This design was run with modified .lib files in place of the original ASAP7 PDK's. Gate delays, capacitances and power were changed (see the excerpt below), so these are not the results of the original ASAP7. The PDK's .lef, .gds and wire RC files are unchanged.

===== config.mk =====
export PLATFORM = asap7
export DESIGN_NAME = execute_stage_flat
export DESIGN_NICKNAME = d
export VERILOG_FILES = /design/src/rtl/execute_stage_pkg.sv /design/src/rtl/execute_stage_if.sv /design/src/rtl/execute_stage_mul_iter.sv /design/src/rtl/execute_stage.sv /design/src/flat_wrapper.sv
export SDC_FILE = /design/constraint.sdc
export NUM_CORES = 1
export LEC_CHECK = 0
export ABC_AREA = 1
export BUFFER_PORTS_ARGS = -buffer_cell BUFx3_ASAP7_75t_R
export CAP_MARGIN = 15
export CORE_AREA = 1.5 1.5 15 15.2
export CORNER = TC
export DETAILED_ROUTE_END_ITERATION = 7
export DIE_AREA = 0 0 16.5 16.7
export PLACE_DENSITY = 0.86
export RECOVER_POWER = 25
export SYNTH_ARGS = -nofsm -noshare
export SYNTH_HDL_FRONTEND = slang
export SYNTH_HIERARCHICAL = 1
export SYNTH_MINIMUM_KEEP_SIZE = 0
export SYNTH_SLANG_ARGS = --single-unit
export TC_NLDM_LIB_FILES = /design/modified/asap7sc7p5t_AO_RVT_TT_nldm_211120.lib /design/modified/asap7sc7p5t_INVBUF_RVT_TT_nldm_220122.lib /design/modified/asap7sc7p5t_OA_RVT_TT_nldm_211120.lib /design/modified/asap7sc7p5t_SIMPLE_RVT_TT_nldm_211120.lib /design/modified/asap7sc7p5t_SEQ_RVT_TT_nldm_220123.lib

===== constraint.sdc =====
# times in ps, capacitances in fF
create_clock -name clk -period 480 [get_ports clk]
set_input_delay 48 -clock clk [delete_from_list [all_inputs] [get_ports clk]]
set_output_delay 48 -clock clk [all_outputs]
set_load 5 [all_outputs]

===== src/rtl/execute_stage_pkg.sv =====
// exec_pkg: opcode map, flag bit positions and FSM states shared by the RISC-Net execute stage.
package exec_pkg;

  localparam logic [7:0] OP_NOP = 8'h00;
  localparam logic [7:0] OP_ADD = 8'h01;
  localparam logic [7:0] OP_SUB = 8'h02;
  localparam logic [7:0] OP_AND = 8'h03;
  localparam logic [7:0] OP_OR  = 8'h04;
  localparam logic [7:0] OP_XOR = 8'h05;
  localparam logic [7:0] OP_SHL = 8'h06;
  localparam logic [7:0] OP_SHR = 8'h07;
  localparam logic [7:0] OP_MOV = 8'h08;
  localparam logic [7:0] OP_CMP = 8'h09;
  localparam logic [7:0] OP_MUL = 8'h0A;

  localparam int FLAG_Z = 3;
  localparam int FLAG_N = 2;
  localparam int FLAG_C = 1;
  localparam int FLAG_V = 0;

  typedef enum logic {
    ST_IDLE = 1'b0,
    ST_MUL  = 1'b1
  } state_t;

endpackage


===== src/rtl/execute_stage_if.sv =====
// execute_stage_if: operand-fetch -> execute -> writeback handshake bundle.
interface execute_stage_if #(
  parameter int DATA_W = 16,
  parameter int OPC_W  = 8
);
  logic              in_valid;
  logic              in_ready;
  logic [OPC_W-1:0]  in_opcode;
  logic [DATA_W-1:0] in_op1;
  logic [DATA_W-1:0] in_op2;
  logic              out_valid;
  logic              out_ready;
  logic [OPC_W-1:0]  out_opcode;
  logic [DATA_W-1:0] out_result;
  logic [3:0]        out_flags;
  logic              out_illegal;
  logic              busy;

  modport master (
    output in_valid, in_opcode, in_op1, in_op2, out_ready,
    input  in_ready, out_valid, out_opcode, out_result, out_flags, out_illegal, busy
  );

  modport slave (
    input  in_valid, in_opcode, in_op1, in_op2, out_ready,
    output in_ready, out_valid, out_opcode, out_result, out_flags, out_illegal, busy
  );
endinterface


===== src/rtl/execute_stage_mul_iter.sv =====
// mul_iter: radix-2 shift-add unsigned multiplier, one partial product per clock, W iterations.
// done/product are valid during the final iteration so the caller can load on that same edge.
module mul_iter #(
  parameter int W = 16
) (
  input  logic           clk,
  input  logic           rst,
  input  logic           start,
  input  logic [W-1:0]   a,
  input  logic [W-1:0]   b,
  output logic           done,
  output logic [2*W-1:0] product
);
  localparam int CNT_W = $clog2(W);

  logic             run;
  logic [CNT_W-1:0] cnt;
  logic [2*W-1:0]   acc;
  logic [2*W-1:0]   mcand;
  logic [2*W-1:0]   acc_nx;
  logic [W-1:0]     mplier;

  assign acc_nx  = mplier[0] ? acc + mcand : acc;
  assign done    = run && (cnt == CNT_W'(W - 1));
  assign product = acc_nx;

  always_ff @(posedge clk or posedge rst) begin
    if (rst) begin
      run <= 1'b0;
      cnt <= '0;
    end else if (start) begin
      run <= 1'b1;
      cnt <= '0;
    end else if (run) begin
      cnt <= cnt + 1'b1;
      if (done) run <= 1'b0;
    end
  end

  always_ff @(posedge clk) begin
    if (start) begin
      acc    <= '0;
      mcand  <= {{W{1'b0}}, a};
      mplier <= b;
    end else if (run) begin
      acc    <= acc_nx;
      mcand  <= mcand << 1;
      mplier <= mplier >> 1;
    end
  end

endmodule


===== src/rtl/execute_stage.sv =====
// execute_stage: RISC-Net ALU stage with Z/N/C/V flag register and valid/ready result register.
// Define EXEC_MUL_EN to build the 16-iteration multiplier; otherwise opcode 0x0A decodes as illegal.
module execute_stage
  import exec_pkg::*;
#(
  parameter int DATA_W = 16,
  parameter int OPC_W  = 8
) (
  input logic            clk,
  input logic            rst,
  execute_stage_if.slave bus
);
  localparam int MSB = DATA_W - 1;

  function automatic logic add_ovf(input logic sa, input logic sb, input logic sr);
    return (sa == sb) && (sr != sa);
  endfunction

  function automatic logic sub_ovf(input logic sa, input logic sb, input logic sr);
    return (sa != sb) && (sr != sa);
  endfunction

  function automatic logic [3:0] pack_flags(input logic [DATA_W-1:0] v, input logic c, input logic o);
    logic [3:0] f;
    f         = '0;
    f[FLAG_Z] = (v == '0);
    f[FLAG_N] = v[MSB];
    f[FLAG_C] = c;
    f[FLAG_V] = o;
    return f;
  endfunction

  logic [DATA_W:0]   sum_p0, dif_p0, shl_p0, shr_p0;
  logic [DATA_W-1:0] res_p0, fval_p0;
  logic [3:0]        flags_p0;
  logic              c_p0, v_p0, wr_p0, ill_p0, mul_p0;

  logic              vld_p1, ill_p1;
  logic [OPC_W-1:0]  opcode_p1;
  logic [DATA_W-1:0] result_p1;
  logic [3:0]        flags_q;

  logic              idle, accept, ld;
  logic [OPC_W-1:0]  ld_opc;
  logic [DATA_W-1:0] ld_res;
  logic [3:0]        ld_flags;
  logic              ld_ill;

  assign bus.in_ready = idle && (!vld_p1 || bus.out_ready);
  assign accept       = bus.in_valid && bus.in_ready;

  // p0: single-cycle ALU evaluated straight from the incoming operands
  always_comb begin
    sum_p0  = {1'b0, bus.in_op1} + {1'b0, bus.in_op2};
    dif_p0  = {1'b0, bus.in_op1} - {1'b0, bus.in_op2};
    shl_p0  = {1'b0, bus.in_op1} << bus.in_op2[3:0];
    shr_p0  = {bus.in_op1, 1'b0} >> bus.in_op2[3:0];
    res_p0  = '0;
    c_p0    = 1'b0;
    v_p0    = 1'b0;
    wr_p0   = 1'b1;
    ill_p0  = 1'b0;
    mul_p0  = 1'b0;
    case (bus.in_opcode)
      OPC_W'(OP_NOP): wr_p0 = 1'b0;
      OPC_W'(OP_ADD): begin
        res_p0 = sum_p0[MSB:0];
        c_p0   = sum_p0[DATA_W];
        v_p0   = add_ovf(bus.in_op1[MSB], bus.in_op2[MSB], sum_p0[MSB]);
      end
      OPC_W'(OP_SUB), OPC_W'(OP_CMP): begin
        res_p0 = (bus.in_opcode == OPC_W'(OP_CMP)) ? bus.in_op1 : dif_p0[MSB:0];
        c_p0   = dif_p0[DATA_W];
        v_p0   = sub_ovf(bus.in_op1[MSB], bus.in_op2[MSB], dif_p0[MSB]);
      end
      OPC_W'(OP_AND): res_p0 = bus.in_op1 & bus.in_op2;
      OPC_W'(OP_OR):  res_p0 = bus.in_op1 | bus.in_op2;
      OPC_W'(OP_XOR): res_p0 = bus.in_op1 ^ bus.in_op2;
      OPC_W'(OP_SHL): begin
        res_p0 = shl_p0[MSB:0];
        c_p0   = shl_p0[DATA_W];
      end
      OPC_W'(OP_SHR): begin
        res_p0 = shr_p0[DATA_W:1];
        c_p0   = shr_p0[0];
      end
      OPC_W'(OP_MOV): begin
        res_p0 = bus.in_op2;
        wr_p0  = 1'b0;
      end
`ifdef EXEC_MUL_EN
      OPC_W'(OP_MUL): begin
        mul_p0 = 1'b1;
        wr_p0  = 1'b0;
      end
`endif
      default: begin
        ill_p0 = 1'b1;
        wr_p0  = 1'b0;
      end
    endcase
    // CMP reports op1 but flags the difference
    fval_p0  = (bus.in_opcode == OPC_W'(OP_CMP)) ? dif_p0[MSB:0] : res_p0;
    flags_p0 = wr_p0 ? pack_flags(fval_p0, c_p0, v_p0) : flags_q;
  end

`ifdef EXEC_MUL_EN
  state_t              state, state_nx;
  logic                mul_start, mul_done;
  logic [2*DATA_W-1:0] mul_prod;

  always_ff @(posedge clk or posedge rst) begin
    if (rst) state <= ST_IDLE;
    else     state <= state_nx;
  end

  always_comb begin
    state_nx  = state;
    mul_start = 1'b0;
    case (state)
      ST_IDLE: if (accept && mul_p0) begin
        state_nx  = ST_MUL;
        mul_start = 1'b1;
      end
      ST_MUL:  if (mul_done) state_nx = ST_IDLE;
      default: state_nx = ST_IDLE;
    endcase
  end

  assign idle     = (state == ST_IDLE);
  assign bus.busy = (state == ST_MUL);

  mul_iter #(.W(DATA_W)) u_mul (
    .clk     (clk),
    .rst     (rst),
    .start   (mul_start),
    .a       (bus.in_op1),
    .b       (bus.in_op2),
    .done    (mul_done),
    .product (mul_prod)
  );
`else
  assign idle     = 1'b1;
  assign bus.busy = 1'b0;
`endif

  // p1 load select: finished multiply, else a freshly accepted single-cycle op
  always_comb begin
    ld       = accept && !mul_p0;
    ld_opc   = bus.in_opcode;
    ld_res   = res_p0;
    ld_flags = flags_p0;
    ld_ill   = ill_p0;
`ifdef EXEC_MUL_EN
    if (mul_done) begin
      ld       = 1'b1;
      ld_opc   = OPC_W'(OP_MUL);
      ld_res   = mul_prod[MSB:0];
      ld_flags = pack_flags(mul_prod[MSB:0], |mul_prod[2*DATA_W-1:DATA_W], 1'b0);
      ld_ill   = 1'b0;
    end
`endif
  end

  always_ff @(posedge clk or posedge rst) begin
    if (rst) begin
      vld_p1    <= 1'b0;
      opcode_p1 <= '0;
      result_p1 <= '0;
      ill_p1    <= 1'b0;
      flags_q   <= '0;
    end else if (ld) begin
      vld_p1    <= 1'b1;
      opcode_p1 <= ld_opc;
      result_p1 <= ld_res;
      ill_p1    <= ld_ill;
      flags_q   <= ld_flags;
    end else if (vld_p1 && bus.out_ready) begin
      vld_p1 <= 1'b0;
    end
  end

  assign bus.out_valid   = vld_p1;
  assign bus.out_opcode  = opcode_p1;
  assign bus.out_result  = result_p1;
  assign bus.out_flags   = flags_q;
  assign bus.out_illegal = ill_p1;

endmodule

===== src/flat_wrapper.sv =====
// flat-port wrapper written by rule: the top's interface ports become plain ports
module execute_stage_flat import exec_pkg::*;
#(
  parameter int DATA_W = 16,
  parameter int OPC_W  = 8
)
  (clk, rst, bus_in_valid, bus_in_opcode, bus_in_op1, bus_in_op2, bus_out_ready, bus_in_ready, bus_out_valid, bus_out_opcode, bus_out_result, bus_out_flags, bus_out_illegal, bus_busy);
  execute_stage_if #(.DATA_W(DATA_W), .OPC_W(OPC_W)) bus_i ();
  input logic clk;
  input logic rst;
  input wire logic [$bits(bus_i.in_valid)-1:0] bus_in_valid;
  input wire logic [$bits(bus_i.in_opcode)-1:0] bus_in_opcode;
  input wire logic [$bits(bus_i.in_op1)-1:0] bus_in_op1;
  input wire logic [$bits(bus_i.in_op2)-1:0] bus_in_op2;
  input wire logic [$bits(bus_i.out_ready)-1:0] bus_out_ready;
  output wire logic [$bits(bus_i.in_ready)-1:0] bus_in_ready;
  output wire logic [$bits(bus_i.out_valid)-1:0] bus_out_valid;
  output wire logic [$bits(bus_i.out_opcode)-1:0] bus_out_opcode;
  output wire logic [$bits(bus_i.out_result)-1:0] bus_out_result;
  output wire logic [$bits(bus_i.out_flags)-1:0] bus_out_flags;
  output wire logic [$bits(bus_i.out_illegal)-1:0] bus_out_illegal;
  output wire logic [$bits(bus_i.busy)-1:0] bus_busy;
  assign bus_i.in_valid = bus_in_valid;
  assign bus_i.in_opcode = bus_in_opcode;
  assign bus_i.in_op1 = bus_in_op1;
  assign bus_i.in_op2 = bus_in_op2;
  assign bus_i.out_ready = bus_out_ready;
  assign bus_in_ready = bus_i.in_ready;
  assign bus_out_valid = bus_i.out_valid;
  assign bus_out_opcode = bus_i.out_opcode;
  assign bus_out_result = bus_i.out_result;
  assign bus_out_flags = bus_i.out_flags;
  assign bus_out_illegal = bus_i.out_illegal;
  assign bus_busy = bus_i.busy;
  execute_stage #(.DATA_W(DATA_W), .OPC_W(OPC_W)) u_core (.clk(clk), .rst(rst), .bus(bus_i));
endmodule

===== asap7_excerpts/config.mk =====
# From asap7/config.mk (excerpt)
# A value set with ?= is a default, which the design's own settings replace.
export DONT_USE_CELLS          = *x1p*_ASAP7* *xp*_ASAP7*
export DONT_USE_CELLS          += SDF* ICG*
export MIN_ROUTING_LAYER       ?= M2
export MIN_CLK_ROUTING_LAYER   ?= M4
export MAX_ROUTING_LAYER       ?= M7

===== asap7_excerpts/tech.lef =====
# From asap7/lef/asap7_tech_1x_201209.lef (excerpt)
LAYER M2
  TYPE ROUTING ;
  DIRECTION HORIZONTAL ;
  WIDTH 0.018 ;
  PITCH 0.045 0.036 ;
END M2
LAYER M3
  TYPE ROUTING ;
  DIRECTION VERTICAL ;
  PITCH 0.036 ;
  WIDTH 0.018 ;
END M3
LAYER M4
  TYPE ROUTING ;
  DIRECTION HORIZONTAL ;
  PITCH 0.048 ;
  WIDTH 0.024 ;
END M4
LAYER M5
  TYPE ROUTING ;
  DIRECTION VERTICAL ;
  PITCH 0.048 ;
  WIDTH 0.024 ;
END M5
LAYER M6
  TYPE ROUTING ;
  DIRECTION HORIZONTAL ;
  PITCH 0.064 ;
  WIDTH 0.032 ;
END M6
LAYER M7
  TYPE ROUTING ;
  DIRECTION VERTICAL ;
  PITCH 0.064 ;
  WIDTH 0.032 ;
  TYPE ROUTING ;
  DIRECTION VERTICAL ;
END M7
# From asap7/lef/asap7sc7p5t_28_R_1x_220121a.lef (excerpt)
SITE asap7sc7p5t
  CLASS CORE ;
  SIZE 0.054 BY 0.270 ;
END asap7sc7p5t

===== asap7_excerpts/setRC.tcl =====
# From asap7/setRC.tcl (excerpt)
# kohm/um and fF/um, for estimates until the routed wires are extracted.
set_layer_rc -layer M2 -resistance 4.62311E-02 -capacitance 1.84542E-01
set_layer_rc -layer M3 -resistance 3.63251E-02 -capacitance 1.53955E-01
set_layer_rc -layer M4 -resistance 2.03083E-02 -capacitance 1.89434E-01
set_layer_rc -layer M5 -resistance 1.93005E-02 -capacitance 1.71593E-01
set_layer_rc -layer M6 -resistance 1.18619E-02 -capacitance 1.76146E-01
set_layer_rc -layer M7 -resistance 1.25311E-02 -capacitance 1.47030E-01
set_wire_rc -signal -resistance 3.23151E-02 -capacitance 1.73323E-01
set_wire_rc -clock -resistance 5.13971E-02 -capacitance 1.44549E-01

===== asap7_excerpts/modified/cells.lib =====
/* modified .lib (not the original values) */
/* An excerpt, not the whole library; the values are the modified ones that the flow read. It holds,
   for a selection of cell families, the type with the most total area after synthesis of the first
   run. Some cells of the worst setup path after layout of the first run are included. Some of that
   path's arcs have their delay table, with only the index points near the path's slews and loads.
   Where several tables fit an arc's edges, the slowest sets its delay; tables that set no delay on
   this path are left out. Further tables are examples, with their first few index points only.
   Units and nominal conditions, the same in each file, are given once. Everything else is left out.
   */
/* /design/modified/asap7sc7p5t_AO_RVT_TT_nldm_211120.lib (modified) */
library (asap7sc7p5t_AO_RVT_TT_nldm_211120) {
  delay_model : table_lookup;
  capacitive_load_unit (1,ff);
  leakage_power_unit : "1pW";
  time_unit : "1ps";
  voltage_unit : "1V";
  input_threshold_pct_fall : 50;
  input_threshold_pct_rise : 50;
  nom_voltage : 0.7;
  output_threshold_pct_fall : 50;
  output_threshold_pct_rise : 50;
  slew_lower_threshold_pct_fall : 10;
  slew_lower_threshold_pct_rise : 10;
  slew_upper_threshold_pct_fall : 90;
  slew_upper_threshold_pct_rise : 90;
  lu_table_template (delay_template_7x7_x1) {
    variable_1 : input_net_transition;
    variable_2 : total_output_net_capacitance;
  }
  cell (AOI211x1_ASAP7_75t_R) {
    area : 0.17496;
    pin (Y) {
      direction : output;
      function : "(!A1 * !B * !C) + (!A2 * !B * !C)";
      max_capacitance : 46.08;
      timing () {
        related_pin : "B";
        timing_sense : negative_unate;
        timing_type : combinational;
        when : "(!A1 * A2 * !C)";
        cell_fall (delay_template_7x7_x1) {
          index_1 ("5, 10, 20");
          index_2 ("1.44, 2.88");
          values ( \
            "9.02368, 13.0633", \
            "10.5271, 14.5671", \
            "13.4722, 17.5284" \
          );
        }
      }
    }
    pin (A1) {
      direction : input;
      capacitance : 0.714576;
      rise_capacitance : 0.707624;
      fall_capacitance : 0.714576;
    }
    pin (A2) {
      direction : input;
      capacitance : 0.7874;
      rise_capacitance : 0.773668;
      fall_capacitance : 0.7874;
    }
    pin (B) {
      direction : input;
      capacitance : 0.766185;
      rise_capacitance : 0.754258;
      fall_capacitance : 0.766185;
    }
    pin (C) {
      direction : input;
      capacitance : 0.838845;
      rise_capacitance : 0.838845;
      fall_capacitance : 0.838254;
    }
  }
  cell (AOI21x1_ASAP7_75t_R) {
    area : 0.11664;
    leakage_power () {
      value : 86.3321;
    }
    pin (Y) {
      direction : output;
      function : "(!A1 * !B) + (!A2 * !B)";
      max_capacitance : 23.04;
    }
    pin (A1) {
      direction : input;
      capacitance : 0.967892;
      rise_capacitance : 0.955982;
      fall_capacitance : 0.967892;
    }
    pin (A2) {
      direction : input;
      capacitance : 0.838061;
      rise_capacitance : 0.838061;
      fall_capacitance : 0.837345;
    }
    pin (B) {
      direction : input;
      capacitance : 0.986902;
      rise_capacitance : 0.986902;
      fall_capacitance : 0.985188;
    }
  }
}
/* /design/modified/asap7sc7p5t_INVBUF_RVT_TT_nldm_220122.lib (modified) */
library (asap7sc7p5t_INVBUF_RVT_TT_nldm_211120) {
  lu_table_template (delay_template_7x7_x1) {
    variable_1 : input_net_transition;
    variable_2 : total_output_net_capacitance;
  }
  cell (BUFx3_ASAP7_75t_R) {
    area : 0.08748;
    pin (Y) {
      direction : output;
      function : "A";
      max_capacitance : 92.16;
      timing () {
        related_pin : "A";
        timing_sense : positive_unate;
        timing_type : combinational;
        cell_fall (delay_template_7x7_x1) {
          index_1 ("5, 10");
          index_2 ("23.04, 46.08");
          values ( \
            "28.1164, 44.9039", \
            "29.2747, 46.0729" \
          );
        }
      }
    }
    pin (A) {
      direction : input;
      capacitance : 0.503672;
      rise_capacitance : 0.503672;
      fall_capacitance : 0.503653;
    }
  }
  cell (BUFx6f_ASAP7_75t_R) {
    area : 0.1458;
    leakage_power () {
      value : 491.126;
    }
    pin (Y) {
      direction : output;
      function : "A";
      max_capacitance : 184.32;
    }
    pin (A) {
      direction : input;
      capacitance : 0.962296;
      rise_capacitance : 0.961352;
      fall_capacitance : 0.962296;
    }
  }
  cell (INVx1_ASAP7_75t_R) {
    area : 0.04374;
    leakage_power () {
      value : 71.6223;
    }
    pin (Y) {
      direction : output;
      function : "!A";
      max_capacitance : 46.08;
    }
    pin (A) {
      direction : input;
      capacitance : 0.502142;
      rise_capacitance : 0.502142;
      fall_capacitance : 0.501914;
    }
  }
  cell (INVx2_ASAP7_75t_R) {
    area : 0.05832;
    pin (Y) {
      direction : output;
      function : "!A";
      max_capacitance : 92.16;
      timing () {
        related_pin : "A";
        timing_sense : negative_unate;
        timing_type : combinational;
        cell_rise (delay_template_7x7_x1) {
          index_1 ("10, 20");
          index_2 ("1.44, 2.88");
          values ( \
            "6.29231, 8.50242", \
            "8.41373, 11.2626" \
          );
        }
      }
    }
    pin (A) {
      direction : input;
      capacitance : 0.966176;
      rise_capacitance : 0.966176;
      fall_capacitance : 0.965204;
    }
  }
}
/* /design/modified/asap7sc7p5t_OA_RVT_TT_nldm_211120.lib (modified) */
library (asap7sc7p5t_OA_RVT_TT_nldm_211120) {
  lu_table_template (delay_template_7x7_x1) {
    variable_1 : input_net_transition;
    variable_2 : total_output_net_capacitance;
  }
  power_lut_template (power_template_7x7_x1) {
    variable_1 : input_transition_time;
    variable_2 : total_output_net_capacitance;
  }
  cell (OA22x2_ASAP7_75t_R) {
    area : 0.1458;
    pin (Y) {
      direction : output;
      function : "(A1 * B1) + (A1 * B2) + (A2 * B1) + (A2 * B2)";
      max_capacitance : 92.16;
      timing () {
        related_pin : "A2";
        timing_sense : positive_unate;
        timing_type : combinational;
        when : "(!A1 * B1 * !B2)";
        cell_fall (delay_template_7x7_x1) {
          index_1 ("40, 80, 160");
          index_2 ("1.44, 2.88, 5.76");
          values ( \
            "22.5834, 24.9317, 28.751", \
            "28.3859, 30.8753, 34.8497", \
            "36.3658, 39.1078, 43.31" \
          );
        }
      }
    }
    pin (A1) {
      direction : input;
      capacitance : 0.552707;
      rise_capacitance : 0.545983;
      fall_capacitance : 0.552707;
    }
    pin (A2) {
      direction : input;
      capacitance : 0.591722;
      rise_capacitance : 0.591722;
      fall_capacitance : 0.59113;
    }
    pin (B1) {
      direction : input;
      capacitance : 0.505154;
      rise_capacitance : 0.505073;
      fall_capacitance : 0.505154;
    }
    pin (B2) {
      direction : input;
      capacitance : 0.560206;
      rise_capacitance : 0.560206;
      fall_capacitance : 0.55334;
    }
  }
  cell (OAI21x1_ASAP7_75t_R) {
    area : 0.11664;
    leakage_power () {
      value : 159.697;
    }
    pin (Y) {
      direction : output;
      function : "(!A1 * !A2) + (!B)";
      max_capacitance : 46.08;
      internal_power () {
        related_pin : "B";
        when : "(!A1 * A2)";
        rise_power (power_template_7x7_x1) {
          index_1 ("5, 10");
          index_2 ("0.72, 1.44, 2.88");
          values ( \
            "0.520224, 0.525812, 0.53479", \
            "0.505071, 0.515191, 0.518869" \
          );
        }
      }
    }
    pin (A1) {
      direction : input;
      capacitance : 1.12352;
      rise_capacitance : 1.12352;
      fall_capacitance : 1.10802;
    }
    pin (A2) {
      direction : input;
      capacitance : 0.962022;
      rise_capacitance : 0.962022;
      fall_capacitance : 0.961946;
    }
    pin (B) {
      direction : input;
      capacitance : 1.2632;
      rise_capacitance : 1.26104;
      fall_capacitance : 1.2632;
    }
  }
}
/* /design/modified/asap7sc7p5t_SIMPLE_RVT_TT_nldm_211120.lib (modified) */
library (asap7sc7p5t_SIMPLE_RVT_TT_nldm_211120) {
  lu_table_template (delay_template_7x7_x1) {
    variable_1 : input_net_transition;
    variable_2 : total_output_net_capacitance;
  }
  power_lut_template (power_template_7x7_x1) {
    variable_1 : input_transition_time;
    variable_2 : total_output_net_capacitance;
  }
  cell (AND2x2_ASAP7_75t_R) {
    area : 0.08748;
    leakage_power () {
      value : 176.747;
    }
    pin (Y) {
      direction : output;
      function : "(A * B)";
      max_capacitance : 92.16;
      timing () {
        related_pin : "A";
        timing_sense : positive_unate;
        timing_type : combinational;
        cell_rise (delay_template_7x7_x1) {
          index_1 ("5, 10, 20");
          index_2 ("1.44, 2.88");
          values ( \
            "20.6027, 24.4018", \
            "21.8869, 25.6746", \
            "24.3346, 28.1157" \
          );
        }
      }
    }
    pin (A) {
      direction : input;
      capacitance : 0.521992;
      rise_capacitance : 0.521992;
      fall_capacitance : 0.507711;
    }
    pin (B) {
      direction : input;
      capacitance : 0.568428;
      rise_capacitance : 0.568107;
      fall_capacitance : 0.568428;
    }
  }
  cell (FAx1_ASAP7_75t_R) {
    area : 0.20412;
    leakage_power () {
      value : 133.679;
    }
    pin (CON) {
      direction : output;
      function : "(!A * !B) + (!A * !CI) + (!B * !CI)";
      max_capacitance : 46.08;
    }
    pin (SN) {
      direction : output;
      function : "(A * B * !CI) + (A * !B * CI) + (!A * B * CI) + (!A * !B * !CI)";
      max_capacitance : 46.08;
      timing () {
        related_pin : "CI";
        timing_sense : non_unate;
        timing_type : combinational;
        cell_fall (delay_template_7x7_x1) {
          index_1 ("5, 10, 20");
          index_2 ("1.44, 2.88");
          values ( \
            "36.862, 56.597", \
            "37.8271, 57.6726", \
            "39.9295, 60.0418" \
          );
        }
      }
    }
    pin (A) {
      direction : input;
      capacitance : 1.4433;
      rise_capacitance : 1.4404;
      fall_capacitance : 1.4433;
    }
    pin (B) {
      direction : input;
      capacitance : 1.5774;
      rise_capacitance : 1.57673;
      fall_capacitance : 1.5774;
    }
    pin (CI) {
      direction : input;
      capacitance : 1.18062;
      rise_capacitance : 1.17892;
      fall_capacitance : 1.18062;
    }
  }
  cell (NAND2x1_ASAP7_75t_R) {
    area : 0.08748;
    leakage_power () {
      value : 114.044;
    }
    pin (Y) {
      direction : output;
      function : "(!A) + (!B)";
      max_capacitance : 46.08;
      internal_power () {
        related_pin : "B";
        rise_power (power_template_7x7_x1) {
          index_1 ("5, 10, 20");
          index_2 ("0.72, 1.44, 2.88");
          values ( \
            "0.269514, 0.280235, 0.288918", \
            "0.258911, 0.267311, 0.277027", \
            "0.248422, 0.254813, 0.264495" \
          );
        }
      }
    }
    pin (A) {
      direction : input;
      capacitance : 0.980281;
      rise_capacitance : 0.980281;
      fall_capacitance : 0.944431;
    }
    pin (B) {
      direction : input;
      capacitance : 0.980428;
      rise_capacitance : 0.978955;
      fall_capacitance : 0.980428;
    }
  }
  cell (NAND2x2_ASAP7_75t_R) {
    area : 0.1458;
    pin (Y) {
      direction : output;
      function : "(!A) + (!B)";
      max_capacitance : 92.16;
      timing () {
        related_pin : "B";
        timing_sense : negative_unate;
        timing_type : combinational;
        cell_rise (delay_template_7x7_x1) {
          index_1 ("5, 10, 20");
          index_2 ("1.44, 2.88");
          values ( \
            "5.13508, 6.9825", \
            "6.177, 8.00742", \
            "8.07048, 10.1516" \
          );
        }
      }
    }
    pin (A) {
      direction : input;
      capacitance : 1.90283;
      rise_capacitance : 1.90283;
      fall_capacitance : 1.82906;
    }
    pin (B) {
      direction : input;
      capacitance : 2.01912;
      rise_capacitance : 2.01776;
      fall_capacitance : 2.01912;
    }
  }
  cell (NOR2x1_ASAP7_75t_R) {
    area : 0.08748;
    leakage_power () {
      value : 60.7265;
    }
    pin (Y) {
      direction : output;
      function : "(!A * !B)";
      max_capacitance : 46.08;
      timing () {
        related_pin : "B";
        timing_sense : negative_unate;
        timing_type : combinational;
        cell_fall (delay_template_7x7_x1) {
          index_1 ("5, 10, 20");
          index_2 ("0.72, 1.44");
          values ( \
            "4.61123, 6.15902", \
            "5.61775, 7.15585", \
            "7.2429, 9.19714" \
          );
        }
      }
      internal_power () {
        related_pin : "B";
        rise_power (power_template_7x7_x1) {
          index_1 ("5, 10, 20");
          index_2 ("0.72, 1.44");
          values ( \
            "0.385457, 0.393011", \
            "0.373236, 0.38486", \
            "0.364846, 0.371039" \
          );
        }
      }
    }
    pin (A) {
      direction : input;
      capacitance : 1.09148;
      rise_capacitance : 1.05048;
      fall_capacitance : 1.09148;
    }
    pin (B) {
      direction : input;
      capacitance : 1.10873;
      rise_capacitance : 1.10873;
      fall_capacitance : 1.10603;
    }
  }
  cell (OR3x1_ASAP7_75t_R) {
    area : 0.08748;
    leakage_power () {
      value : 109.653;
    }
    pin (Y) {
      direction : output;
      function : "(A) + (B) + (C)";
      max_capacitance : 46.08;
    }
    pin (A) {
      direction : input;
      capacitance : 0.538273;
      rise_capacitance : 0.538273;
      fall_capacitance : 0.536365;
    }
    pin (B) {
      direction : input;
      capacitance : 0.503286;
      rise_capacitance : 0.492986;
      fall_capacitance : 0.503286;
    }
    pin (C) {
      direction : input;
      capacitance : 0.503547;
      rise_capacitance : 0.492285;
      fall_capacitance : 0.503547;
    }
  }
  cell (OR3x2_ASAP7_75t_R) {
    area : 0.10206;
    pin (Y) {
      direction : output;
      function : "(A) + (B) + (C)";
      max_capacitance : 92.16;
      timing () {
        related_pin : "A";
        timing_sense : positive_unate;
        timing_type : combinational;
        cell_fall (delay_template_7x7_x1) {
          index_1 ("5, 10");
          index_2 ("2.88, 5.76, 11.52");
          values ( \
            "29.8564, 35.216, 44.1367", \
            "30.7073, 36.0714, 45.0098" \
          );
        }
      }
    }
    pin (A) {
      direction : input;
      capacitance : 0.538229;
      rise_capacitance : 0.538229;
      fall_capacitance : 0.537552;
    }
    pin (B) {
      direction : input;
      capacitance : 0.501512;
      rise_capacitance : 0.491164;
      fall_capacitance : 0.501512;
    }
    pin (C) {
      direction : input;
      capacitance : 0.528228;
      rise_capacitance : 0.517694;
      fall_capacitance : 0.528228;
    }
  }
  cell (TIEHIx1_ASAP7_75t_R) {
    area : 0.04374;
    leakage_power () {
      value : 0.762845;
    }
    pin (H) {
      direction : output;
      function : "1";
    }
  }
  cell (XOR2x2_ASAP7_75t_R) {
    area : 0.16038;
    leakage_power () {
      value : 315.869;
    }
    pin (Y) {
      direction : output;
      function : "(A * !B) + (!A * B)";
      max_capacitance : 92.16;
      timing () {
        related_pin : "A";
        timing_sense : positive_unate;
        timing_type : combinational;
        when : "!B";
        cell_rise (delay_template_7x7_x1) {
          index_1 ("5, 10, 20");
          index_2 ("1.44, 2.88, 5.76");
          values ( \
            "15.0063, 17.5513, 21.913", \
            "15.7921, 18.3354, 22.697", \
            "17.2492, 19.7806, 24.127" \
          );
        }
      }
    }
    pin (A) {
      direction : input;
      capacitance : 0.948462;
      rise_capacitance : 0.864321;
      fall_capacitance : 0.948462;
    }
    pin (B) {
      direction : input;
      capacitance : 1.00119;
      rise_capacitance : 1.00119;
      fall_capacitance : 0.993267;
    }
  }
}
/* /design/modified/asap7sc7p5t_SEQ_RVT_TT_nldm_220123.lib (modified) */
library (asap7sc7p5t_SEQ_RVT_TT_nldm_220123) {
  lu_table_template (delay_template_7x7) {
    variable_1 : input_net_transition;
    variable_2 : total_output_net_capacitance;
  }
  cell (DFFASRHQNx1_ASAP7_75t_R) {
    area : 0.37908;
    leakage_power () {
      value : 331.838;
    }
    pin (QN) {
      direction : output;
      function : "IQN";
      max_capacitance : 46.08;
      timing () {
        related_pin : "CLK";
        timing_sense : non_unate;
        timing_type : rising_edge;
        cell_rise (delay_template_7x7) {
          index_1 ("5, 10, 20");
          index_2 ("0.72, 1.44");
          values ( \
            "52.8246, 58.1668", \
            "54.601, 59.9415", \
            "58.0571, 63.4153" \
          );
        }
      }
    }
    pin (CLK) {
      direction : input;
      capacitance : 0.384206;
      rise_capacitance : 0.384206;
      fall_capacitance : 0.38271;
    }
    pin (D) {
      direction : input;
      capacitance : 0.466194;
      rise_capacitance : 0.466194;
      fall_capacitance : 0.463767;
    }
    pin (RESETN) {
      direction : input;
      capacitance : 0.614026;
      rise_capacitance : 0.614026;
      fall_capacitance : 0.611979;
    }
    pin (SETN) {
      direction : input;
      capacitance : 0.895944;
      rise_capacitance : 0.894109;
      fall_capacitance : 0.895944;
    }
    ff (IQN,IQNN) {
      clear : "!SETN";
      clocked_on : "CLK";
      next_state : "!D";
      preset : "!RESETN";
    }
  }
}

Results with the modified .lib:
Use of the excerpt's cells after synthesis of the first run --
Instances and area:
- NAND2x1 | number 204, area 17.846 sq um
- OAI21x1 | number 127, area 14.813 sq um
- NOR2x1 | number 156, area 13.647 sq um
- DFFASRHQNx1 | number 30, area 11.372 sq um
- INVx1 | number 140, area 6.124 sq um
- AOI21x1 | number 33, area 3.849 sq um
- BUFx6f | number 16, area 2.333 sq um
- NAND2x2 | number 15, area 2.187 sq um
- XOR2x2 | number 12, area 1.925 sq um
- BUFx3 | number 15, area 1.312 sq um
- INVx2 | number 17, area 0.991 sq um
- OR3x1 | number 10, area 0.875 sq um
- AND2x2 | number 9, area 0.787 sq um
- FAx1 | number 2, area 0.408 sq um
- OA22x2 | number 2, area 0.292 sq um
- AOI211x1 | number 1, area 0.175 sq um
- OR3x2 | number 1, area 0.102 sq um
- TIEHIx1 | number 1, area 0.044 sq um
- types not in the excerpt (25) | number 284, area 35.940 sq um
- total | number 1075, area 115.022 sq um

Cell delays on the worst setup path of the routed design of the first run --
With extracted wires. A load is pins plus wire; the timer also models wire resistance, so a delay can differ from the table's value at that load.
Start of the path: kind input port to flip-flop, arrival at the input port 48.0 ps
Arcs:
- BUFx3 | arc A->Y, edges fall->fall, input wire delay 0.0 ps, input transition 0.1 ps, load capacitance 40.42 fF, cell delay 31.4 ps, arrival at the output 79.4 ps
- NAND2x2 | arc A->Y, edges fall->rise, input wire delay 9.4 ps, input transition 78.2 ps, load capacitance 3.84 fF, cell delay 22.2 ps, arrival at the output 111.1 ps
- NOR2x1 | arc A->Y, edges rise->fall, input wire delay 0.4 ps, input transition 23.9 ps, load capacitance 1.48 fF, cell delay 10.9 ps, arrival at the output 122.4 ps
- OAI21x1 | arc A1->Y, edges fall->rise, input wire delay 0.2 ps, input transition 11.4 ps, load capacitance 3.40 fF, cell delay 14.4 ps, arrival at the output 137.0 ps
- INVx1 | arc A->Y, edges rise->fall, input wire delay 0.8 ps, input transition 24.1 ps, load capacitance 2.29 fF, cell delay 13.2 ps, arrival at the output 151.0 ps
- NOR2x2 | arc A->Y, edges fall->rise, input wire delay 0.2 ps, input transition 16.1 ps, load capacitance 3.55 fF, cell delay 10.3 ps, arrival at the output 161.4 ps
- OAI21x1 | arc A2->Y, edges rise->fall, input wire delay 0.5 ps, input transition 13.1 ps, load capacitance 2.38 fF, cell delay 9.4 ps, arrival at the output 171.3 ps
- INVx2 | arc A->Y, edges fall->rise, input wire delay 0.1 ps, input transition 13.7 ps, load capacitance 2.25 fF, cell delay 8.4 ps, arrival at the output 179.7 ps
- NOR2x1 | arc B->Y, edges rise->fall, input wire delay 0.2 ps, input transition 10.3 ps, load capacitance 0.84 fF, cell delay 5.9 ps, arrival at the output 185.8 ps
- OR3x2 | arc A->Y, edges fall->fall, input wire delay 0.1 ps, input transition 7.0 ps, load capacitance 3.01 fF, cell delay 30.4 ps, arrival at the output 216.3 ps
- NAND2x2 | arc B->Y, edges fall->rise, input wire delay 0.2 ps, input transition 16.3 ps, load capacitance 2.28 fF, cell delay 8.5 ps, arrival at the output 225.0 ps
- FAx1 | arc CI->SN, edges rise->fall, input wire delay 0.1 ps, input transition 10.1 ps, load capacitance 1.76 fF, cell delay 42.0 ps, arrival at the output 267.1 ps
- OA22x2 | arc A2->Y, edges fall->fall, input wire delay 0.1 ps, input transition 40.9 ps, load capacitance 1.17 fF, cell delay 22.2 ps, arrival at the output 289.4 ps
- NAND2x1 | arc B->Y, edges fall->rise, input wire delay 0.1 ps, input transition 7.3 ps, load capacitance 0.97 fF, cell delay 6.1 ps, arrival at the output 295.7 ps
- AOI211x1 | arc B->Y, edges rise->fall, input wire delay 0.1 ps, input transition 9.1 ps, load capacitance 1.45 fF, cell delay 10.2 ps, arrival at the output 306.0 ps
- OAI21x1 | arc B->Y, edges fall->rise, input wire delay 0.2 ps, input transition 25.4 ps, load capacitance 1.82 fF, cell delay 9.2 ps, arrival at the output 315.4 ps
- OAI21x1 | arc A2->Y, edges rise->fall, input wire delay 0.3 ps, input transition 15.2 ps, load capacitance 2.36 fF, cell delay 9.6 ps, arrival at the output 325.3 ps
- NAND2x1 | arc B->Y, edges fall->rise, input wire delay 0.1 ps, input transition 14.5 ps, load capacitance 0.71 fF, cell delay 6.9 ps, arrival at the output 332.3 ps
- OA21x2 | arc B->Y, edges rise->rise, input wire delay 0.1 ps, input transition 9.2 ps, load capacitance 0.64 fF, cell delay 13.2 ps, arrival at the output 345.6 ps
At the end point: arrival 345.7 ps, data required time 496.3 ps, path slack 150.7 ps

Results with the modified .lib:
==> out/qor.yml, run 1 <==
floorplan:
  core_um2: 181.5
  start_util: 0.6337
  dieArea_um2: 275.6
  num_io_pins: 76
  die_h_um: 16.70
  core.rowCount: 50
  fp.dieW_um: 16.50
clocking:
  clockBufferDepth: 2
  hold_buffers: 0
  cts_tree: "built"
  post-cts-setup-buffer-count: 0
  clock-root-buffer: "BUFx4"
  numCtsBuffers: 5
  clk_pin_slew_ps: 12
  ctsResizeCount: 0
  clk_latency_ps: 34
  cts.sinks: 30
  htreeDepth: 2
global_routing:
  grt_pass1_wl_um: 4195
  m4_usage: 0.03173
  grt-ovfl-total: 0
  first_global_vias: 7992
  busiest_layer: "M2"
  use_m2: 0.2808
  track_usage: 0.1192
  grt_max_degree: 40
  m3_usage: 0.2450
critical_path:
  startpoint: "bus_in_op2[0]"
  critPathCaptureType: "register"
  cp.required_ps: 496
  arrival_ps: 346
  r2r-start: "u_core/bus.out_valid"
  path_max_fanout: 34
  startpoint_type: "input pin"
  timing_worst_setup_path_type: "input pin to register"
  r2r_slack_ps: 224
timing:
  hold_slack_ps: 32.83
  drv_slew: 0
  min_period_over_period: 0.6861
  setup_violations: 0
  fin_crit_ps: 329.3
  worst_pin_slew_ps: 159.5
  rsz0062_at_grt: "false"
  slew-limit-headroom: 0.5015
  tns_ps: 0
  fin_ws_ps: 150.7
  hold_viol_final: 0
  max_freq_ghz: 3.036
  fin_skew_ps: 1.341
pwr:
  p_per_area_mw_per_mm2: 3743
  p_leak_uw: 0.1015
  irDropWorstVdd_uv: 1719
drt:
  vias: 9017
  vias_per_cell: 7.325
  drc: 0
  drt_iter0_drc: 125
  dr.pass1.iters: 4
  dr_wl_m4_um: 406
  finalWirelength_um: 2754
  wl_per_cell_um: 2.237
  m2_length_um: 935
  wl_m3_um: 1361
  ant_nets: 0
placement:
  io_buffers: 74
  preCtsSetupSlack_ps: 121.7
  place.gp.congestion: 0.6693
  dp_hpwl_um: 2349
layout:
  n_antenna_cell: 0
  finalNetCount: 1176
  fillers: 1041
  area_growth_pct: 4.982
  multi_input_area_um2: 89.24
  layout.area.seq_um2: 11.37
  drive_gt1_frac: 0.1989
min_path:
  worstHoldStart: "bus_out_ready"
  hold_path.class: "input pin to register"
logic_synthesis:
  syn_inst: 1075
  ys_ff_latch: 30
  ys_types: 43
  seq_area_frac_synth: 0.09887
  syn_area_um2: 115.0
  ys_warn_count: 33
  avgSynthCellArea_um2: 0.1070
flow_run:
  max_cap_violations: 0
status:
  status: "finished, final reports clean"
[state kept, by name, summed over array words and instances, names as in the netlist]
signal                  cells
u_core/bus.out_result      16
u_core/bus.out_opcode       8
u_core/bus.out_flags        4
u_core/bus.out_illegal      1
u_core/bus.out_valid        1
[Yosys cell counts, drive strengths merged]
master / n / area [um2]
AO32: 2 / 0.2333
NOR2: 169 / 15.54
TIELO: 1 / 0.04374
NOR3: 13 / 2.216
BUF: 60 / 6.211
OAI21: 127 / 14.81
AOI211: 1 / 0.1750
OR2: 9 / 0.7873
OA211: 3 / 0.3499
AOI22: 3 / 0.4374
AND2: 9 / 0.7873
OA21: 34 / 3.470
OAI22: 6 / 0.8748
DFFASRHQN: 30 / 11.37
XOR2: 14 / 2.274
TIEHI: 1 / 0.04374
XNOR2: 9 / 1.487
AND3: 6 / 0.5249
INV: 170 / 8.106
NAND2: 219 / 20.03
NAND3: 98 / 15.85
FA: 2 / 0.4082
AND4: 1 / 0.1021
AOI21: 33 / 3.849
OR3: 11 / 0.9769
AO221: 1 / 0.1458
AO21: 41 / 3.616
OA22: 2 / 0.2916
[placed cells by master, fill, tap and decap left out, drive strengths merged]
cell type,count
AND3,6
NAND3,98
AOI21,33
AO221,1
OAI22,6
XOR2,14
XNOR2,9
OAI21,127
AO21,41
OR3,11
FA,2
OR2,9
BUF,87
OA21,34
INV,170
AOI211,1
NOR2,169
TIEHI,30
OA22,2
AOI22,3
TIELO,1
NAND2,219
OA211,3
AND2,9
DFFASRHQN,30
AND4,1
AO32,2
NOR3,13
[power breakdown]
group          switching [uW]  leakage, uW  internal, uW
combinational             170       0.0945           120
clock                    21.7      0.00121          37.0
sequential               3.42      0.00576          99.8
total                     195        0.102           257
[routing by layer]
| metal | part of all wire | vias to the layer above |
|---|---|---|
| M7 | 0 | - |
| M6 | 0 | 0 |
| M5 | 0.018 | 0 |
| M4 | 0.15 | 47 |
| M3 | 0.49 | 677 |
| M2 | 0.34 | 4831 |
| M1 | - | 3462 |
[stage by stage]
stage          cells  power [uW]  cell area [um2]    util
4_1_cts         1231       450.4            120.8  0.6653
6_report        1231       452.0            120.8  0.6652
2_1_floorplan   1104       353.9            116.3       -
3_3_place_gp    1223       389.8            119.9  0.6606
3_5_place_dp    1223       392.6            119.9  0.6606
5_1_grt         1231       464.5            120.8  0.6652
[final cells by class]
| class | count | area share |
|---|---|---|
| Sequential cell | 30 | 0.09418 |
| Tap cell | 100 | 0.02415 |
| Inverter | 170 | 0.06713 |
| Clock buffer | 8 | 0.007124 |
| Tie cell | 31 | 0.01123 |
| Multi-Input combinational cell | 813 | 0.7391 |
| Timing Repair Buffer | 79 | 0.05711 |
[cell families (layout without fill, tap and decap cells)]
group,Yosys count,in the layout,share of synthesized area
AOI/OAI and AO/OA,253,253,0.2457
xor gates and xnor gates,23,23,0.03270
adders and majority gates,2,2,0.003549
and+or+nand+nor,535,535,0.4940
other,2,31,0.0007606
buffers and inverters,230,257,0.1245
DFF,30,30,0.09887
[path summary, 6_finish.rpt]
kind	end	depth (start not counted)
worst min-delay path	u_core/bus.out_valid	3
worst max-delay path	u_core/bus.out_flags[2]	19
worst min register to register	u_core/bus.out_result[4]	1
worst max register to register	u_core/bus.out_flags[3]	9
min in group asynchronous	u_core/bus.out_result[15]	2
max in group asynchronous	u_core/bus.out_opcode[7]	2
[worst max-delay path: stages]
cell and delay, ps:
BUFx3 31, NAND2x2 22, NOR2x1 11, OAI21x1 14, INVx1 13, NOR2x2 10
OAI21x1 9, INVx2 8, NOR2x1 6, OR3x2 30, NAND2x2 8, FAx1 42
OA22x2 22, NAND2x1 6, AOI211x1 10, OAI21x1 9, OAI21x1 10, NAND2x1 7
OA21x2 13
Note: power is estimated with default switching activity, not from simulation.
==> inputs of run 2 (changes only) <==
Settings changed: CORE_AREA 1.5 1.5 15 15.2 to 1.5 1.5 15.3 15.5, DIE_AREA 0 0 16.5 16.7 to 0 0 16.8 17, PLACE_DENSITY 0.86 to 0.83.
Clock period 480 ps to 309 ps, I/O delays scaled along.
Results with the modified .lib:
==> run 2 against run 1 <==
  * First-iteration DRC count increased by 34%
  * Non-clock buffer count increased by 21
  * Sequential share of layout area decreased by 0.15 points
  * Sequential cell count unchanged
  * Critical path type unchanged
  * Critical endpoint unchanged
  * Largest power group unchanged
==> out/qor.yml, run 2 (synthesis results as in run 1) <==
clocking:
  cts.sinks: 30  # unchanged
  clk_pin_slew_ps: 11  # about the same
  clockBufferDepth: 2  # unchanged
  clock-root-buffer: "BUFx4"
  cts_tree: "built"
  htreeDepth: 2  # unchanged
  clk_latency_ps: 34  # about the same
  hold_buffers: 0  # unchanged
  post-cts-setup-buffer-count: 0  # unchanged
  numCtsBuffers: 5  # unchanged
  ctsResizeCount: 0  # unchanged
min_path:
  hold_path.class: "input pin to register"
critical_path:
  r2r-start: "u_core/bus.out_valid"
  r2r_cells: 10  # +1
  r2r_slack_ps: 94  # -130 ps
  startpoint_type: "input pin"
  cp.required_ps: 325  # -171 ps
  endpoint: "u_core/bus.out_flags[2]"
  path_max_fanout: 4  # -88%
  r2r_end: "u_core/bus.out_flags[3]"
  timing_worst_setup_path_type: "input pin to register"
  critPathCaptureType: "register"
  arrival_ps: 286  # -59 ps
  startpoint: "bus_in_op1[0]"
floorplan:
  core.rowCount: 51  # +2.0%
  fp.dieW_um: 16.80  # +1.8%
  core_um2: 189.6  # +4.5%
  num_io_pins: 76  # unchanged
  start_util: 0.6066  # -0.02704
  dieArea_um2: 285.6  # +3.6%
  die_h_um: 17  # +1.8%
pwr:
  p_leak_uw: 0.1046  # +3.1%
  p_switching_uw: 303.1  # +56%
  p_sw_frac: 0.4255  # -0.005310
  clock_power_share: 0.127  # -0.003
  p_per_area_mw_per_mm2: 5802  # +55%
  internal_power_uw: 409.1  # +59%
  irDropWorstVdd_uv: 2656  # +55%
  share_comb_of_total_power: 0.648  # +0.006
  seq_power_share: 0.225  # -0.003
  finalPower_uw: 712.3  # +58%
drt:
  finalWirelength_um: 2862  # +3.9%
  vias: 9234  # +2.4%
  dr.pass1.iters: 4  # unchanged
  ant_nets: 0  # unchanged
  drc: 0  # unchanged
  vias_per_cell: 7.364  # +0.53%
  wl_per_cell_um: 2.282  # +2.0%
  drt_iter0_drc: 167  # +34%
layout:
  area_growth_pct: 6.731
  fin_area_um2: 122.8  # +1.7%
  largest_register_ffs: 16  # unchanged
  fillers: 1024  # -1.6%
  n_antenna_cell: 0  # unchanged
  drive_gt1_frac: 0.2135  # +0.01460
  finalNetCount: 1197  # +1.8%
  layout_common_cells: "NAND2x1, NOR2x1, INVx1"
  layout_commonest_cell: "NAND2x1"
timing:
  tns_ps: 0  # unchanged
  slew-limit-headroom: 0.4938  # -0.007719
  rsz0062_at_grt: "false"
  setup_violations: 0  # unchanged
  max_freq_ghz: 3.704
  drv_slew: 0  # unchanged
  min_period_over_period: 0.8738
  fin_crit_ps: 270.0
  fin_skew_ps: 1.109  # -0.2315 ps
  worst_pin_slew_ps: 162.0  # +2.470 ps
  hold_viol_final: 0  # unchanged
global_routing:
  grt_pass1_wl_um: 4365  # +4.1%
  grt-ovfl-total: 0  # unchanged
  grt_max_degree: 40  # unchanged
  track_usage: 0.1202  # +0.0009922
  first_global_vias: 8182  # +2.4%
status:
  status: "finished, final reports clean"
flow_run:
  max_cap_violations: 0  # unchanged
placement:
  placed_cell_area_um2: 121.9  # +1.7%
  dp_hpwl_um: 2405  # +2.4%
  place.gp.congestion: 0.6249  # -6.6%
  io_buffers: 74  # unchanged
run 2: metal layers:
metal | global-route usage | wire, um | vias up
M5 | 0.02204 | 66 | 0
M2 | 0.2866 | 1004 | 4941
M6 | 0 | 0 | 0
M3 | 0.2475 | 1388 | 744
M4 | 0.02315 | 403 | 43
M1 | - | - | 3506
M7 | 0 | 0 | -
run 2: cell type report:
type | count | area [um2] | area share
Multi-Input combinational cell | 813 | 89.24 | 0.7270
Sequential cell | 30 | 11.37 | 0.09264
Timing Repair Buffer | 100 | 8.850 | 0.07209
Inverter | 170 | 8.106 | 0.06603
Tap cell | 102 | 2.974 | 0.02423
Tie cell | 31 | 1.356 | 0.01105
Clock buffer | 8 | 0.8602 | 0.007007
run 2: through the flow:
step                utilization  std cells  setup slack [ps]  hold slack, ps
global route             0.6474       1254             28.84           15.59
global placement         0.6430       1246             14.38           53.09
detailed placement       0.6430       1246             6.918           53.32
CTS                      0.6475       1254             42.15           15.52
finish                   0.6474       1254             39.00           16.05
floorplan                     -       1104             15.13           46.12
run 2: worst min path at each step:
stage,start,endpoint,slack [ps],cells past startpoint
after CTS,bus_out_ready,u_core/bus.out_valid,16,3
after floorplan,rst,u_core/bus.out_flags[0],46,1
after detailed placement,bus_out_ready,u_core/bus.out_valid,53,3
final,bus_out_ready,u_core/bus.out_valid,16,3
after global routing,bus_out_ready,u_core/bus.out_valid,16,3
after global placement,bus_out_ready,u_core/bus.out_valid,53,3
run 2: worst max-delay path, stage by stage:
cell      delay [ps]
BUFx3             12
INVx1             12
NAND2x2           11
NOR2x1             8
OAI21x1            9
INVx1             12
NOR2x2            11
OAI21x1           10
INVx2              9
NOR2x1             6
OR3x2             31
NAND2x2            9
FAx1              36
OA22x2            20
NAND2x1            6
AOI211x1          11
OAI21x1            9
OAI21x1           10
NAND2x1            7
OA21x2            13
run 2: power groups by stage:
stage	clock network, uW	registers [uW]	logic (uW)
floorplan	0	162	388
global placement	0	163	455
detailed placement	0	163	459
CTS	90.9	160	460
global route	94.5	161	477
finish	90.2	160	462
==> inputs of run 3 (changes only) <==
--- a/config.mk
+++ b/config.mk
@@ -9,14 +9,14 @@
 export BUFFER_PORTS_ARGS = -buffer_cell BUFx3_ASAP7_75t_R
 export CAP_MARGIN = 15
-export CORE_AREA = 1.5 1.5 15.3 15.5
+export CELL_PAD_IN_SITES_DETAIL_PLACEMENT = 1
+export CELL_PAD_IN_SITES_GLOBAL_PLACEMENT = 1
+export CORE_AREA = 1.5 1.5 17 17.2
 export CORNER = TC
 export DETAILED_ROUTE_END_ITERATION = 7
-export DIE_AREA = 0 0 16.8 17
-export PLACE_DENSITY = 0.83
+export DIE_AREA = 0 0 18.5 18.7
+export PLACE_DENSITY_LB_ADDON = 0.1
 export RECOVER_POWER = 25
 export SYNTH_ARGS = -nofsm -noshare
 export SYNTH_HDL_FRONTEND = slang
-export SYNTH_HIERARCHICAL = 1
-export SYNTH_MINIMUM_KEEP_SIZE = 0
 export SYNTH_SLANG_ARGS = --single-unit
 export TC_NLDM_LIB_FILES = /design/modified/asap7sc7p5t_AO_RVT_TT_nldm_211120.lib /design/modified/asap7sc7p5t_INVBUF_RVT_TT_nldm_220122.lib /design/modified/asap7sc7p5t_OA_RVT_TT_nldm_211120.lib /design/modified/asap7sc7p5t_SIMPLE_RVT_TT_nldm_211120.lib /design/modified/asap7sc7p5t_SEQ_RVT_TT_nldm_220123.lib
==> constraint.sdc (replaced) <==
# times in ps, capacitances in fF
create_clock -name clk -period 309 [get_ports clk]
set_input_delay 30.9 -clock clk [delete_from_list [all_inputs] [get_ports clk]]
set_output_delay 30.9 -clock clk [all_outputs]
set_load 1 [all_outputs]
Results with the modified .lib:
==> run 3 against run 2 <==
  * Worst setup slack better by 9.5 ps
  * Combinational power is 8.2% lower
  * Synthesized area is 1.9% lower
  * Largest cell class unchanged
  * Highest routed layer unchanged
==> out/qor.yml, run 3 <==
status:
  status: "finished, final reports clean"
pwr:
  p_per_area_mw_per_mm2: 5410  # -6.8%
  irDropWorstVdd_uv: 3743  # +41%
  p_leak_uw: 0.1004  # -4.0%
  finalPower_uw: 654.0  # -8.2%
clocking:
  post-cts-setup-buffer-count: 0  # unchanged
  htreeDepth: 2  # unchanged
  numCtsBuffers: 5  # unchanged
  clk_pin_slew_ps: 12  # about the same
  cts.sinks: 30  # unchanged
  cts_tree: "built"
  hold_buffers: 0  # unchanged
  clk_latency_ps: 34  # about the same
  ctsResizeCount: 0  # unchanged
  clockBufferDepth: 2  # unchanged
  clock-root-buffer: "BUFx4"
critical_path:
  arrival_ps: 277  # -9 ps
  path_max_fanout: 6  # +2
  cp.required_ps: 325  # about the same
  r2r_cells: 6  # -4
  timing_worst_setup_path_type: "input pin to register"
  r2r_slack_ps: 105  # +10 ps
  r2r-start: "u_core.bus.out_valid"
  startpoint_type: "input pin"
  r2r_end: "u_core.bus.out_flags[1]"
  critPathCaptureType: "register"
floorplan:
  fp.dieW_um: 18.50  # +10%
  core.rowCount: 57  # +12%
  num_io_pins: 76  # unchanged
  die_h_um: 18.70  # +10%
  core_um2: 237.7  # +25%
  dieArea_um2: 346.0  # +21%
  start_util: 0.4745  # -0.1321
timing:
  max_freq_ghz: 3.838  # +3.6%
  tns_ps: 0  # unchanged
  worst_pin_slew_ps: 167.6  # +5.630 ps
  hold_viol_final: 0  # unchanged
  fin_skew_ps: 2.048  # +0.9389 ps
  drv_slew: 0  # unchanged
  fin_crit_ps: 260.5  # -9.460 ps
  rsz0062_at_grt: "false"
  setup_violations: 0  # unchanged
  slew-limit-headroom: 0.4762  # -0.01760
  min_period_over_period: 0.8432  # -0.03061
layout:
  layout_common_cells: "NAND2x1, NOR2x1, INVx1"
  largest_register_ffs: 16  # unchanged
  fillers: 1897  # +85%
  drive_gt1_frac: 0.2069  # -0.006614
  area_growth_pct: 7.174
  n_antenna_cell: 0  # unchanged
  layout_commonest_cell: "NAND2x1"
  finalNetCount: 1172  # -2.1%
logic_synthesis:
  avgSynthCellArea_um2: 0.1077  # +0.68%
  netlist_top_cells_area: "NAND2x1, NOR2x1, NAND3x1, OAI21x1, DFFASRHQNx1"
  async_reset_ff_frac: 1.000  # unchanged
  syn_area_um2: 112.8  # -1.9%
  synth_largest_area_cell: "NAND2x1"
  synthTopCellsByCount: "NAND2x1, NOR2x1, INVx1, OAI21x1, NAND3x1"
  ys_dominant_reg_cell: "DFFASRHQNx1"
  ys_ff_latch: 30  # unchanged
  ys_types: 45  # +4.7%
  synth.top_cell.area_share: 0.1768  # +0.02168
  ys_warn_count: 1  # -97%
  yosysMostFrequentCell: "NAND2x1"
  syn_inst: 1047  # -2.6%
  seq_area_frac_synth: 0.1008  # +0.001955
min_path:
  hold_path_depth: 3  # unchanged
  min_to: "u_core.bus.out_valid"
  hold_path.class: "input pin to register"
  worstHoldStart: "bus_out_ready"
drt:
  finalWirelength_um: 3028  # +5.8%
  vias: 8664  # -6.2%
  vias_per_cell: 6.987  # -5.1%
  ant_nets: 0  # unchanged
  wl_per_cell_um: 2.442  # +7.0%
  drt_iter0_drc: 112  # -33%
  dr.pass1.iters: 4  # unchanged
  drc: 0  # unchanged
global_routing:
  grt-ovfl-total: 0  # unchanged
  grt_max_degree: 43  # +7.5%
  track_usage: 0.1058  # -0.01439
  grt_pass1_wl_um: 4602  # +5.4%
  first_global_vias: 8219  # +0.45%
placement:
  place.gp.congestion: 0.5910  # -5.4%
  io_buffers: 74  # unchanged
  dp_hpwl_um: 2654  # +10%
flow_run:
  max_cap_violations: 0  # unchanged
[run 3: how the worst max path moves through the flow]
stage | from | end | slack (ps) | depth (start not counted)
floorplan | bus_in_op2[4] | u_core.bus.out_flags[3] | 31 | 21
global placement | bus_in_op1[1] | u_core.bus.out_flags[3] | 18 | 23
detailed placement | bus_in_op1[1] | u_core.bus.out_flags[3] | 14 | 23
CTS | bus_in_op1[1] | u_core.bus.out_flags[3] | 50 | 23
global route | bus_in_op1[1] | u_core.bus.out_flags[3] | 39 | 23
finish | bus_in_op1[1] | u_core.bus.out_flags[3] | 48 | 23
[run 3: final cells by class]
class	count	area, um2	share of cell area
Multi-Input combinational cell	809	88.34	0.7308
Tie cell	31	1.356	0.01122
Sequential cell	30	11.37	0.09408
Inverter	157	7.582	0.06272
Tap cell	114	3.324	0.02750
Timing Repair Buffer	91	8.179	0.06766
Clock inverter	1	0.07290	0.0006031
Clock buffer	7	0.6561	0.005428
[run 3: worst max-delay path: stages]
cell	delay (ps)
BUFx3	15
NAND2x1	14
NAND2x1	9
NAND2x2	9
NAND2x2	7
NAND2x1	10
OAI21x1	12
NAND2x2	9
NOR2x1	7
NOR2x1	9
NOR2x1	10
OAI21x1	15
FAx1	34
NAND2x1	10
OA21x2	15
OAI21x1	7
NOR2x1	8
NAND2x1	7
NOR2x2	9
NAND3x1	6
OAI21x1	8
NAND2x1	7
NAND2x2	5
[run 3: per-stage QoR]
step                setup slack [ps]  cells    util  cell area [um2]  hold slack, ps
floorplan                      30.96   1076       -            114.1           43.53
global placement               17.50   1232  0.5056            120.2           49.71
detailed placement             13.94   1232  0.5056            120.2           50.89
CTS                            50.31   1240  0.5086            120.9           13.40
global route                   39.41   1240  0.5086            120.9           12.60
finish                         48.46   1240  0.5086            120.9           14.13
[run 3: logic make-up (layout without fill, tap and decap cells)]
family                     count (synthesis)  in the layout  share of synthesized area
and+or+nand+nor                          542            542                     0.5044
AOI/OAI and AO/OA                        233            233                     0.2301
buffers and inverters                    206            256                     0.1152
DFF                                       30             30                     0.1008
xor gates and xnor gates                  27             27                    0.03865
adders and majority gates                  7              7                    0.01008
other                                      2             31                  0.0007756
[run 3: power by group]
group          switching (uW)  internal, uW
combinational             237           187
sequential               5.89           146
clock                    33.5          45.1
[run 3: metal layers]
metal / global-route usage / up-vias / wire (um)
M7: 0 / - / 0
M6: 0 / 0 / 0
M5: 0.01570 / 0 / 59
M4: 0.01615 / 52 / 193
M3: 0.2336 / 339 / 1568
M2: 0.2413 / 4853 / 1206
M1: - / 3420 / -
